$ cat src/rtl/fft_unload.sv
// fft_unload: streams 2048-point FFT results out of the four bank RAMs
// as natural-order (or storage-order) bins on a valid/ready interface.

module fft_unload #(
  parameter int DATA_W  = 16,
  parameter int RD_LAT  = 2,
  parameter int REORDER = 1
) (
  input  logic              iCLK,
  input  logic              iRESET,
  input  logic              iSTART,
  input  logic              iBANK_SEL,
  output logic              oRD_EN,
  output logic [8:0]        oADDR_RD,
  output logic [1:0]        oBANK,
  output logic              oSEL_B,
  input  logic [2*DATA_W-1:0] iRD_DATA_0,
  input  logic [2*DATA_W-1:0] iRD_DATA_1,
  input  logic [2*DATA_W-1:0] iRD_DATA_2,
  input  logic [2*DATA_W-1:0] iRD_DATA_3,
  output logic [DATA_W-1:0] oDATA_RE,
  output logic [DATA_W-1:0] oDATA_IM,
  output logic [10:0]       oINDEX,
  output logic              oVALID,
  input  logic              iREADY,
  output logic              oSOP,
  output logic              oEOP,
  output logic              oBUSY,
  output logic              oDONE
);

  localparam int DEPTH = RD_LAT + 2;
  localparam int CW    = $clog2(DEPTH + 1);
  localparam int LW    = CW + 1;

  typedef enum logic [1:0] {IDLE, RUN, DRAIN} state_t;

  typedef struct packed {
    logic        vld;
    logic [1:0]  bank;
    logic [10:0] idx;
  } tag_t;

  typedef struct packed {
    logic              sop;
    logic              eop;
    logic [10:0]       idx;
    logic [DATA_W-1:0] re;
    logic [DATA_W-1:0] im;
  } beat_t;

  state_t              state;
  logic [10:0]         n;
  logic [10:0]         m;
  logic [10:0]         rd_idx;
  tag_t                pipe [RD_LAT];
  tag_t                ret;
  beat_t               slot [DEPTH];
  beat_t               nb;
  logic [CW-1:0]       count;
  logic [LW-1:0]       inflight;
  logic [LW-1:0]       level;
  logic [LW-1:0]       limit;
  logic [2*DATA_W-1:0] rdw;
  logic                pop;
  logic                push;
  logic                issue;

  always_comb begin
    if (REORDER != 0)
      m = {n[1:0], n[3:2], n[5:4], n[7:6], n[9:8], n[10]};
    else
      m = n;
  end

  always_comb begin
    inflight = LW'(oRD_EN);
    for (int i = 0; i < RD_LAT; i++)
      inflight = inflight + LW'(pipe[i].vld);
  end

  // a beat leaving this cycle frees its slot for the read issued now
  assign ret   = pipe[RD_LAT-1];
  assign pop   = oVALID & iREADY;
  assign push  = ret.vld;
  assign level = LW'(count) + inflight;
  assign limit = LW'(DEPTH) + LW'(pop);
  assign issue = (state == RUN) && (level < limit);

  always_comb begin
    rdw = '0;
    unique case (ret.bank)
      2'd0: rdw = iRD_DATA_0;
      2'd1: rdw = iRD_DATA_1;
      2'd2: rdw = iRD_DATA_2;
      2'd3: rdw = iRD_DATA_3;
    endcase
  end

  assign nb = {ret.idx == 11'd0, ret.idx == 11'h7ff,
               ret.idx, rdw};

  assign oVALID   = (count != '0);
  assign oDATA_RE = slot[0].re;
  assign oDATA_IM = slot[0].im;
  assign oINDEX   = slot[0].idx;
  assign oSOP     = slot[0].sop;
  assign oEOP     = slot[0].eop;

  always_ff @(posedge iCLK or negedge iRESET) begin
    if (!iRESET) begin
      state    <= IDLE;
      n        <= '0;
      rd_idx   <= '0;
      oRD_EN   <= 1'b0;
      oADDR_RD <= '0;
      oBANK    <= '0;
      oSEL_B   <= 1'b0;
      oBUSY    <= 1'b0;
      oDONE    <= 1'b0;
      count    <= '0;
      for (int i = 0; i < RD_LAT; i++) pipe[i] <= '0;
      for (int i = 0; i < DEPTH; i++)  slot[i] <= '0;
    end else begin
      oDONE  <= 1'b0;
      oRD_EN <= issue;
      if (issue) begin
        oADDR_RD <= m[8:0];
        oBANK    <= m[10:9];
        rd_idx   <= n;
        n        <= n + 11'd1;
      end
      pipe[0] <= '{vld: oRD_EN, bank: oBANK, idx: rd_idx};
      for (int i = 1; i < RD_LAT; i++) pipe[i] <= pipe[i-1];
      // slot[0] is the output register; pops shift the queue down
      for (int i = 0; i < DEPTH - 1; i++)
        if (pop) slot[i] <= slot[i+1];
      if (push) slot[count - CW'(pop)] <= nb;
      count <= count + CW'(push) - CW'(pop);
      unique case (state)
        IDLE: if (iSTART) begin
          state  <= RUN;
          oSEL_B <= iBANK_SEL;
          oBUSY  <= 1'b1;
          n      <= '0;
        end
        RUN: if (issue && n == 11'h7ff) state <= DRAIN;
        DRAIN: if (inflight == '0 && count == CW'(1) && pop) begin
          state <= IDLE;
          oBUSY <= 1'b0;
          oDONE <= 1'b1;
        end
        default: state <= IDLE;
      endcase
    end
  end

endmodule

$ cat config.mk
export PLATFORM = ihp-sg13g2
export DESIGN_NAME = fft_unload
export DESIGN_NICKNAME = d
export VERILOG_FILES = /design/src/rtl/fft_unload.sv
export SDC_FILE = /design/constraint.sdc
export NUM_CORES = 1
export LEC_CHECK = 0
export BUFFER_PORTS_ARGS = -buffer_cell sg13g2_buf_2
export CAP_MARGIN = 25
export CORE_UTILIZATION = 44
export CTS_CLUSTER_DIAMETER = 40
export DETAILED_ROUTE_END_ITERATION = 6
export GPL_ROUTABILITY_DRIVEN = 0
export PLACE_DENSITY = 0.75
export SYNTH_ARGS = -nofsm -noshare
export SYNTH_HDL_FRONTEND = slang
export SYNTH_SLANG_ARGS = --single-unit
$ cat constraint.sdc
create_clock -name iCLK -period 1.7 [get_ports iCLK]
set_clock_uncertainty 0.05 [all_clocks]
set_input_delay 0 -clock iCLK [delete_from_list [all_inputs] [get_ports iCLK]]
set_output_delay 0 -clock iCLK [all_outputs]
set_load 0.005 [all_outputs]
### After elaboration in Yosys (flattened, before gate mapping)

Index checks and enable logic that the tools add are counted.

* bitwise gates (word level): 2
* multiply operators: 0
* reduce and logical (&&, ||, !) cells: 14
* shifts and indexed selects: 0
* equal/unequal tests: 11
* mux-type cells: 20
* divide/modulo/power cells: 0
* $add $sub $neg: 8
* $lt $le $gt $ge: 3

Operators with widths (count)
* $bwmux 180: 1
* $mux 180: 1
* $mux 45: 4
* $pmux 32 s4: 1
* $demux 45 s2: 1
* $mux 11: 3
* $eq 11x11->1 const B: 2
* $add 11x1->11 const B: 1
* $logic_not 11->1: 1
* $eq 2x2->1 const B: 3
* $mux 2: 3
* $pmux 2 s3: 1
* $reduce_and 3->1: 2
* $sub 3x1->3: 2
* $logic_and 1x1->1: 5
* $add 3x1->4 const A: 1
* $add 3x3->4: 1
* $eq 2x1->1 const B: 2
* $ge 4x3->1 const B: 1
* $logic_not 2->1: 2
* $logic_not 4->1: 1
* $lt 4x1->1 const B: 1
* $lt 4x4->1: 1
* $mux 1: 4
* 12 further kinds: 13

* memory bits (read-only): 0
* word-level logic and storage cells: 94
* output and inout port bits: 61
* register bits: 250
* bits in latches: 0
* bits in writable memories: 0
* memories kept: 0

### Longest topological paths before layout

Gate-level depths: netlist (run 1).

* depth after elaboration: 10
* gate-level depth with buffers: 11
* gate-level depth less buffers: 6

### Worst setup path before layout (run 1)

OpenSTA, ideal clock, no wires.

* path type: reg2reg
* start: register count[0]
* end: register n[4]
* clock period less this slack: 1354 ps
* slack: 346 ps
* arrival time: 1177 ps
* stages on the path, launching flop included: 12
* path buffers: 5
* data required time: 1523 ps
* setup time: 127 ps
* cells stage by stage: dfrbpq_1 -> buf_8 -> or3_1 -> buf_4 -> and2_1 -> buf_2 -> and4_1 -> a221oi_1 -> buf_8 -> buf_16 -> or3_1 -> a21oi_2

* cells in the longest elaborated chain, start to end: 8

RTL lines
* from (decl): line 60 `logic [CW-1:0] count;`
* from (signal assigned): line 139 `count <= count + CW'(push) - CW'(pop);`
* $reduce_bool 3->1 (*): line 103 `assign oVALID = (count != '0);`
* named net oVALID: line 24 `output logic oVALID,`
* $and 1x1->1 (*): line 84 `assign pop = oVALID & iREADY;`
* $add 3x1->4 (*): line 87 `assign limit = LW'(DEPTH) + LW'(pop);`
* $lt 4x4->1 (*): line 88 `assign issue = (state == RUN) && (level < limit);`
* $logic_and 1x1->1 (*): line 88
* $mux 11 (*): line 127 `if (issue) begin`
* $mux 11: line 141 `IDLE: if (iSTART) begin`
* $mux 11 (*): line 140 `unique case (state)`
* to (signal assigned): line 131 `n <= n + 11'd1;`
* to (decl): line 53 `logic [10:0] n;`

The timed path passes the listed nets; every way through them passes the cells marked *.
A chain may end at the register's enable or synchronous reset.

### Final worst setup path (run 1)

* start: register pipe (netlist bit push)
* end: register slot[56] (netlist name)

* cells in the longest elaborated chain, start to end: 1

RTL lines
* from (decl): line 56 `tag_t pipe [RD_LAT];`
* $mux 180: line 138 `if (push) slot[count - CW'(pop)] <= nb;`
* to (signal, indexed assignment): line 137 `if (pop) slot[i] <= slot[i+1];`
* to (signal, indexed assignment): line 138
* to (decl): line 58 `beat_t slot [DEPTH];`

Every way passes these cells.

==> flow_summary.yaml, run 1 <==
die:
  n_tap_cell: 0
  dieArea_um2: 64180
  core_area_um2: 46950
  rows: 57
  ios: 194
  die_y_um: 253.3
  die_w_um: 253.3
  start_util_pct: 44.68
synthesis:
  yosys.area.top_type: "dfrbpq_1"
  synthCells: 1032
  synth_nets: 1165
  synth_seq_area_share_pct: 54.88
  synth_seq_cells: 235
  synth_warnings: 1
  synth_cell_types: 32
  synth_top_cell_area_share_pct: 54.88
  synthTopCellsByCount: "dfrbpq_1, a21oi_1, mux2_1"
  syn_area_um2: 20980
  synth_ff_type: "dfrbpq_1"
  yosysMostFrequentCell: "dfrbpq_1"
  synth_area_leaders: "dfrbpq_1, mux2_1, a21oi_1"
  synth_area_per_cell_um2: 20.33
worst_setup_path:
  crit_top_cell: "buf_1"
  required_ps: 1830
  rrSetupSlack_ps: 120
  path_max_fanout: 8
  worstPathArrival_ps: 1710
  critPathMaxStageDelay_ps: 230
  cp-end-kind: "register"
  startpoint_type: "register"
  startpoint: "push$_DFF_PN0_"
  critPathKind: "register to register"
  r2r-start: "push$_DFF_PN0_"
  crit_slowest_cell: "dfrbpq_1"
  worstPathCellList: "buf_1, nor2b_1, nand4_1, buf_1, buf_1, buf_1, nor2_1, a21oi_1"
route:
  routed-via-count: 8275
  totalWireLength_um: 40020
  wl_metal2_um: 22880
  wl_metal4_um: 318
  dr.pass1.iters: 4
  viasPerCell: 6.071
  wl_metal3_um: 16820
  drcViolationCount: 0
  ant_nets: 0
  drt_iter0_markers: 407
  routedWlPerCell_um: 29.36
global_routing:
  grt_pass1_vias: 8778
  grt_max_degree: 9
  metal3_usage_pct: 12.35
  grtUsagemetal2_pct: 21.11
  metal4_usage_pct: 0
  grtUsageTotal_pct: 8.133
  grt_first_pass_wirelength_um: 62420
  top_usage_layer: "Metal2"
  grt.overflow.total: 0
  grt_antenna_before_repair: 0
clock_network:
  numCtsBuffers: 57
  numClockSinks: 235
  postCtsSetupBuffers: 0
  clk_latency_ps: 320
  clk_pin_slew_ps: 30
  cts_max_level: 3
  cts_tree: "done"
  root_buffer: "buf_8"
  max-clock-path-buffers: 3
timing:
  tightest_slew_ps: 418.5
  rsz0062_at_grt: "no"
  clock.fmax_mhz: 633.3
  period_share_pct: 92.88
  slew_violations: 0
  timing.final.crit_period_ps: 1579
  slew_headroom_pct: 83.31
  drv_fanout: 0
  hold_viol: 0
  setup_viol: 0
  setup_tns_ps: 0
hold_path:
  holdCritStartpoint: "iRD_DATA_2[21]"
  hold_class: "input pin to register"
job:
  cap_violations: 0
run_status:
  status: "finished clean"
place:
  placed_cell_area_um2: 22890
  io_buffers: 193
  dp_hpwl_um: 30490
pwr:
  p_per_area_nw_per_um2: 985.4
  p_leak_nw: 1529
  irDropWorstVdd_mv: 17.14
layout:
  nets: 1463
  final_cell_area_um2: 25960
  drive_above_1_share_pct: 23.77
  diodes: 0
  syn_to_final_growth_pct: 23.74
## kinds of logic after synthesis
logic type | synth area share [%]
flip-flops | 54.88
buffers and inverters | 6.237
AO/OA/AOI/OAI | 9.670
AND/OR/NAND/NOR | 10.39
XOR/XNOR | 0.2076
multiplexers | 18.61
## layout make-up
type                    count  area (um^2)
clock buffers              71         2829
clock inverters            21        161.5
fillers                  2415        21000
inverters                  13        70.76
multi-input cells         652         8156
flip-flops and latches    235        11510
repair buffers            371         3226
## worst max-delay path, delay by kind of cell, from the launching register on
kind	cells	cell delay, ps
buffers and inverters	4	630
AOI/OAI and AO/OA	1	60
DFF	1	230
and+or+nand+nor	3	460
## flip-flops by register name, indices dropped and copies added (netlist names), 2 cells and up
signal    flops
pipe         12
n            11
oADDR_RD      8
slot        135
nb           11
oDATA_RE     16
oDATA_IM     16
oINDEX       11
count         3
rd_idx        2
state         2
## report_power, final
part	switching (mW)	internal, mW	total (mW)
sequential	0.850	10.7	11.5
combinational	2.97	3.60	6.57
clock	2.13	5.34	7.47
total	5.94	19.6	25.6
## cell usage in the layout, fill, tap and decap left out, drive strengths merged, types with 4 or more instances in the layout
cell type / instances
nor2: 100
dlygate4sd3: 4
buf: 438
nor4: 5
nand4: 6
and2: 93
mux4: 32
inv: 34
a21oi: 192
or3: 9
nor2b: 4
mux2: 148
dfrbpq: 235
nand2: 11
nand3: 6
nor3: 4
o21ai: 21
## per-layer routing
metal   part of all wire [%]  vias to the layer above
Metal2                    57                     3776
Metal5                     0                        -
Metal1                     -                     4426
Metal4                  0.79                        0
Metal3                    42                       73
## timing repair
action / 4_1_cts / 5_1_grt
resized for setup: 0 / 4
hold buffers: 4 / 0
setup endpoints to repair: 0 / 6
endpoints found under the hold margin: 7 / 0
## through the flow
| step | util (%) | instances | total power [mW] | setup slack (ps) | hold slack [ps] |
|---|---|---|---|---|---|
| final | 55.28 | 1363 | 25.58 | 121.1 | 37.15 |
| after global routing | 55.28 | 1363 | 26.70 | 20.39 | 29.23 |
| after CTS | 55.26 | 1363 | 25.70 | 121.3 | 17.70 |
| after detailed placement | 48.76 | 1267 | 18.14 | 124.9 | 134.2 |
| after global placement | 48.76 | 1267 | 17.89 | 157.1 | 134.2 |
| after floorplan | - | 1032 | 16.60 | 345.9 | 47.01 |
## worst paths after layout
kind                                              to  cells after the start
min in group asynchronous       slot[22]$_DFFE_PN0P_                      2
worst min register to register      nb[39]$_DFF_PN0_                      0
worst max-delay path              slot[56]$_DFF_PN0_                      8
max in group asynchronous        slot[103]$_DFF_PN0_                      5
worst max register to register    slot[56]$_DFF_PN0_                      8
worst min-delay path              slot[66]$_DFF_PN0_                      4
Note: power is estimated with default switching activity, not from simulation.
==> inputs of run 2 (changes only) <==
ABC_AREA = 1   (was not set)
CORE_MARGIN = 20   (was not set)
==> run 2 against run 1 <==
  * The run now ends with negative setup slack unresolved
  * Synthesized cell count increased by 26%
  * Setup slack lost 170 ps
  * Routed wire length increased by 19%
  * First-iteration DRC count increased by 69%
  * Critical path depth rose by 6
  * Global-route usage grew 1.3 points
  * Combinational power fell by 8.1%
  * Flip-flop and latch count did not move
==> flow_summary.yaml, run 2 <==
run_status:
  status: "finished with violations"
  violations: "negative setup slack"
synthesis:
  synth_area_per_cell_um2: 15.73
  synthTopCellsByCount: "dfrbpq_1, a21oi_1, nor2_1"
  syn_area_um2: 20530
  synth_warnings: 1
  synth_ff_type: "dfrbpq_1"
  synth_cell_types: 30
  synth_seq_area_share_pct: 56.08
  yosysMostFrequentCell: "dfrbpq_1"
  synthCells: 1305
  synth_seq_cells: 235
  yosys.area.top_type: "dfrbpq_1"
  synth_top_cell_area_share_pct: 56.08
  synth_nets: 1438
  synth_area_leaders: "dfrbpq_1, a21oi_1, nor2_1"
timing:
  setup_tns_ps: -186.1
  tightest_slew_ps: 317.6
  drv_fanout: 0
  rsz0062_at_grt: "yes"
  holdWs_ps: 7.674
  timing.final.crit_period_ps: 1752
  setup_viol: 5
  slew_headroom_pct: 87.33
  hold_viol: 0
  period_share_pct: 103.1
  final.setup.worst_slack_ps: -52.30
  slew_violations: 0
  clock.fmax_mhz: 570.7
die:
  dieArea_um2: 65540
  ios: 194
  core_area_um2: 45620
  n_tap_cell: 0
  rows: 56
  die_w_um: 256.0
  start_util_pct: 45.00
  die_y_um: 256.0
worst_setup_path:
  required_ps: 1850
  startpoint_type: "register"
  worstPathArrival_ps: 1900
  path_max_fanout: 5
  critPathKind: "register to register"
  cp-end-kind: "register"
pwr:
  irDropWorstVdd_mv: 13.04
  p_leak_nw: 1377
  p_per_area_nw_per_um2: 888.9
global_routing:
  grt.overflow.total: 0
  grtUsageTotal_pct: 9.391
  grt_max_degree: 9
  grt_first_pass_wirelength_um: 72620
  grt_antenna_before_repair: 0
  grt_pass1_vias: 10520
layout:
  largest_reg_flops: 135
  layout_commonest_cell: "a21oi_1"
  regMostFlops: "slot"
  syn_to_final_growth_pct: 32.79
  nets: 1838
  diodes: 0
  drive_above_1_share_pct: 20.98
  final_cell_mix: "a21oi_1, dfrbpq_1, buf_2, nor2_1, buf_1"
clock_network:
  cts_tree: "done"
  max-clock-path-buffers: 3
  clk_latency_ps: 320
  numClockSinks: 235
  root_buffer: "buf_8"
  cts_max_level: 3
  clk_pin_slew_ps: 20
  numCtsBuffers: 50
route:
  ant_nets: 0
  drt_iter0_markers: 688
  routed-via-count: 10570
  totalWireLength_um: 47660
  dr.pass1.iters: 5
  viasPerCell: 6.072
  routedWlPerCell_um: 27.39
  drcViolationCount: 0
place:
  dp_hpwl_um: 33870
  pre_cts_ws_ps: -92.04
  io_buffers: 193
job:
  cap_violations: 0
hold_path:
  hold_class: "input pin to register"
run 2: cell types whose count changed in the layout (fill, tap and decap cells not counted), sizes merged, moves of 37 or more:
cell,before,now
nor2,100,165
dlygate4sd3,4,74
a22oi,2,50
nand2,11,94
buf,438,475
and3,1,42
a21oi,192,235
inv,34,167
nor3,4,49
and2,93,2
o21ai,21,99
mux2,148,6
run 2: logic make-up (layout without fill, tap and decap cells):
kind of cell    Yosys count  after routing  share of synthesized area, %
flops                   235            235                         56.08
xor+xnor                  8              8                        0.5656
buf+inv                 282            717                         9.333
mux                       6              6                        0.5303
simple gates            389            389                         16.01
compound gates          385            385                         17.49
run 2: final cells by class:
type | instances | area, um^2
clock buffer | 70 | 2783
clock inverter | 17 | 116.1
fill | 2299 | 18360
inverter | 150 | 865.5
multi-input combinational | 788 | 7145
sequential | 235 | 11520
timing repair buffer | 480 | 4834
run 2: path summary, 6_finish.rpt:
check                                    from                     end  slack [ps]  cells past startpoint
max                            push$_DFF_PN0_    state[1]$_DFFE_PN0P_         -50                     14
min                            iRD_DATA_1[25]    slot[25]$_DFFE_PN0P_           8                      5
max reg2reg                    push$_DFF_PN0_    state[1]$_DFFE_PN0P_         -50                     14
min reg2reg                pipe[22]$_DFF_PN0_        nb[40]$_DFF_PN0_         140                      0
max in group asynchronous              iRESET  oDATA_IM[15]$_DFF_PN0_         650                      5
min in group asynchronous              iRESET    slot[18]$_DFFE_PN0P_         380                      3
run 2: report_power, final:
| part | internal, mW | switching (mW) |
|---|---|---|
| Sequential | 10.3 | 0.608 |
| Clock | 5.23 | 2.05 |
| Combinational | 2.44 | 3.59 |
run 2: routing by layer:
| layer | vias to the layer above | routed length [um] | global-route usage [%] |
|---|---|---|---|
| Metal4 | 7 | 2953 | 0.7792 |
| Metal5 | - | 37 | 0 |
| Metal1 | 5320 | - | - |
| Metal2 | 4797 | 25210 | 24.44 |
| Metal3 | 441 | 19460 | 13.63 |
run 2: stage by stage:
step	area, um^2	util (%)	std cells	total power [mW]
2_1_floorplan	20530	-	1305	14.40
3_3_place_gp	22960	50.34	1571	16.28
3_5_place_dp	22960	50.34	1571	16.51
4_1_cts	27130	59.46	1737	24.05
5_1_grt	27260	59.76	1740	25.29
6_report	27260	59.76	1740	24.23
run 2: critical path: stages, from the launching register on:
cell	delay, ps
dfrbpq_2	250
nor2_2	60
o21ai_1	160
xnor2_1	140
nand2_2	70
nand2_2	40
nand2_2	40
nand2_2	30
nand3_1	100
nor3_2	100
nand4_1	150
nor3_2	140
nand4_1	170
buf_1	110
nand2_1	30
run 2: repair_timing:
item | 4_1_cts | 5_1_grt
setup buffers | 4 | 3
pin swaps | 1 | 4
endpoints found under the setup margin | 30 | 142
hold endpoints to repair | 69 | 0
resized for setup | 4 | 38
hold buffers | 75 | 0
==> inputs of run 3 (changes only) <==
BUFFER_PORTS_ARGS = -buffer_cell sg13g2_buf_1   (was -buffer_cell sg13g2_buf_2)
SETUP_SLACK_MARGIN = 0.05   (was not set)
==> run 3 against run 2 <==
  * Highest routed layer is now Metal4
  * Register-to-register slack worse by 100 ps
  * Sequential share of layout area is 2.7 points higher
  * Largest power group unchanged
  * Via count is 5.2% lower
  * Utilization is 3.6 points lower
  * Combinational power is 4.3% lower
  * Flip-flop and latch count stayed put
  * The run still ends with negative setup slack unresolved
  * Setup slack worse by 100 ps
  * Non-clock buffer count is 38 lower
  * Final cell count is 3.2% lower
  * Critical path depth is 3 higher
==> flow_summary.yaml, run 3 (synthesis gave the netlist of run 2 again) <==
worst_setup_path:
  r2r-start: "push$_DFF_PN0_"
  worstPathCellList: "buf_8, inv_8, nand2_2, nand3_1, nand2_2, nor2b_2, a21oi_2, nor2b_1, nor2b_2, nand3_1, nor3_2, nand4_1, nor3_2, nand4_1, buf_2, nand2_1, nand2_1"
  required_ps: 1830
  crit_slowest_cell: "dfrbpq_2"
  cp-end-kind: "register"
  r2r-end: "state[0]$_DFFE_PN0P_"
  rrSetupSlack_ps: -150
  critPathMaxStageDelay_ps: 210
  critPathKind: "register to register"
  path_max_fanout: 5
  crit_family: "simple AND/OR/NAND/NOR gates"
  rr_worst_depth: 17
  critPathBufInv: 3
  startpoint_type: "register"
  worstPathArrival_ps: 1980
global_routing:
  grt_pass1_vias: 9940
  grt_antenna_before_repair: 0
  grtUsageTotal_pct: 8.710
  grt_first_pass_wirelength_um: 67930
  grt_max_degree: 9
  grt.overflow.total: 0
layout:
  final_cells: 1684
  final_cell_area_um2: 25640
  syn_to_final_growth_pct: 24.86
  regMostFlops: "slot"
  fill_cells: 2425
  final_cell_mix: "buf_1, dfrbpq_1, a21oi_1, nor2_1, inv_1"
  nets: 1796
  largest_reg_flops: 135
  layout_commonest_cell: "buf_1"
  diodes: 0
  drive_above_1_share_pct: 9.976
route:
  routed-via-count: 10020
  totalWireLength_um: 44350
  wl_metal4_um: 1911
  drcViolationCount: 0
  routedWlPerCell_um: 26.33
  ant_nets: 0
  wl_metal2_um: 23970
  viasPerCell: 5.949
  wl_metal3_um: 18470
  drt_iter0_markers: 540
  dr.pass1.iters: 5
die:
  dieArea_um2: 65540
  die_y_um: 256.0
  rows: 56
  core_area_um2: 45620
  start_util_pct: 45.00
  die_w_um: 256.0
  n_tap_cell: 0
  ios: 194
hold_path:
  min_to: "oDATA_IM[1]$_DFF_PN0_"
  holdCritStartpoint: "iRD_DATA_0[1]"
  hold_class: "input pin to register"
  whs_path_depth: 5
timing:
  period_share_pct: 109.0
  drv_fanout: 0
  slew_violations: 0
  clock.fmax_mhz: 539.7
  rsz0062_at_grt: "yes"
  hold_viol: 0
  tightest_slew_ps: 421.3
  final.setup.worst_slack_ps: -152.9
  timing.final.crit_period_ps: 1853
  slew_headroom_pct: 83.20
  setup_viol: 6
place:
  placed_cell_area_um2: 22580
  dp_hpwl_um: 33480
  io_buffers: 193
  pre_cts_ws_ps: -72.00
  place_inst: 1562
pwr:
  irDropWorstVdd_mv: 13.71
  p_leak_nw: 1431
  p_per_area_nw_per_um2: 875.8
clock_network:
  cts_tree: "done"
  root_buffer: "buf_8"
  clk_pin_slew_ps: 30
  clk_latency_ps: 300
  numCtsBuffers: 46
  numClockSinks: 235
  cts_max_level: 3
  max-clock-path-buffers: 3
job:
  cap_violations: 0
run_status:
  status: "finished with violations"
  violations: "negative setup slack"
-- run 3: per-layer routing --
| layer | share of wire (%) | vias up | GRT usage (%) |
|---|---|---|---|
| Metal1 | - | 5228 | - |
| Metal2 | 54 | 4483 | 22.51 |
| Metal3 | 42 | 307 | 12.97 |
| Metal4 | 4.3 | 0 | 0.4529 |
| Metal5 | 0 | - | 0 |
-- run 3: report_power, final --
group | internal (mW) | total (mW) | switching, mW
logic | 2.26 | 5.78 | 3.52
registers | 10.3 | 10.9 | 0.584
clock network | 3.97 | 5.77 | 1.81
-- run 3: cell type report --
type	instances	area, um^2	share of cell area [%]
clock buffers	52	2097	8.182
flip-flops and latches	235	11520	44.92
clock inverters	17	123.4	0.4813
inverters	150	869.1	3.390
multi-input cells	788	7181	28.01
repair buffers	442	3848	15.01
-- run 3: worst max path at each step --
stage,startpoint,end,slack [ps],cells after the start
after floorplan,push$_DFF_PN0_,state[0]$_DFFE_PN0P_,-10,15
final,push$_DFF_PN0_,state[0]$_DFFE_PN0P_,-150,17
after global placement,push$_DFF_PN0_,n[9]$_DFF_PN0_,-10,15
after detailed placement,push$_DFF_PN0_,state[0]$_DFFE_PN0P_,-70,14
after CTS,push$_DFF_PN0_,state[0]$_DFFE_PN0P_,-70,14
after global routing,push$_DFF_PN0_,state[0]$_DFFE_PN0P_,-320,17
-- run 3: repair_timing --
action,4_1_cts,5_1_grt
hold buffers,30,0
pin swaps,1,6
resized for setup,8,40
endpoints found under the setup margin,15,143
setup buffers,3,21
hold endpoints to repair,35,0
-- run 3: through the flow --
step                util (%)  power (mW)  hold slack [ps]  TNS, ps
global route           56.19       23.57            6.711    -1845
detailed placement     49.49       16.37            134.5   -203.9
CTS                    55.54       22.25          0.08013   -188.7
global placement       49.49       16.17            134.3   -13.27
finish                 56.19       22.45            11.22   -597.2
floorplan                  -       14.40            47.01   -14.70
-- run 3: worst reg2reg max path: stages (launching register included) --
cell      delay, ps
dfrbpq_2        210
buf_8            90
inv_8            20
nand2_2          30
nand3_1         130
nand2_2          80
nor2b_2          50
a21oi_2          70
nor2b_1          50
nor2b_2          60
nand3_1         120
nor3_2          120
nand4_1         160
nor3_2          130
nand4_1         150
buf_2           120
nand2_1          40
nand2_1          40
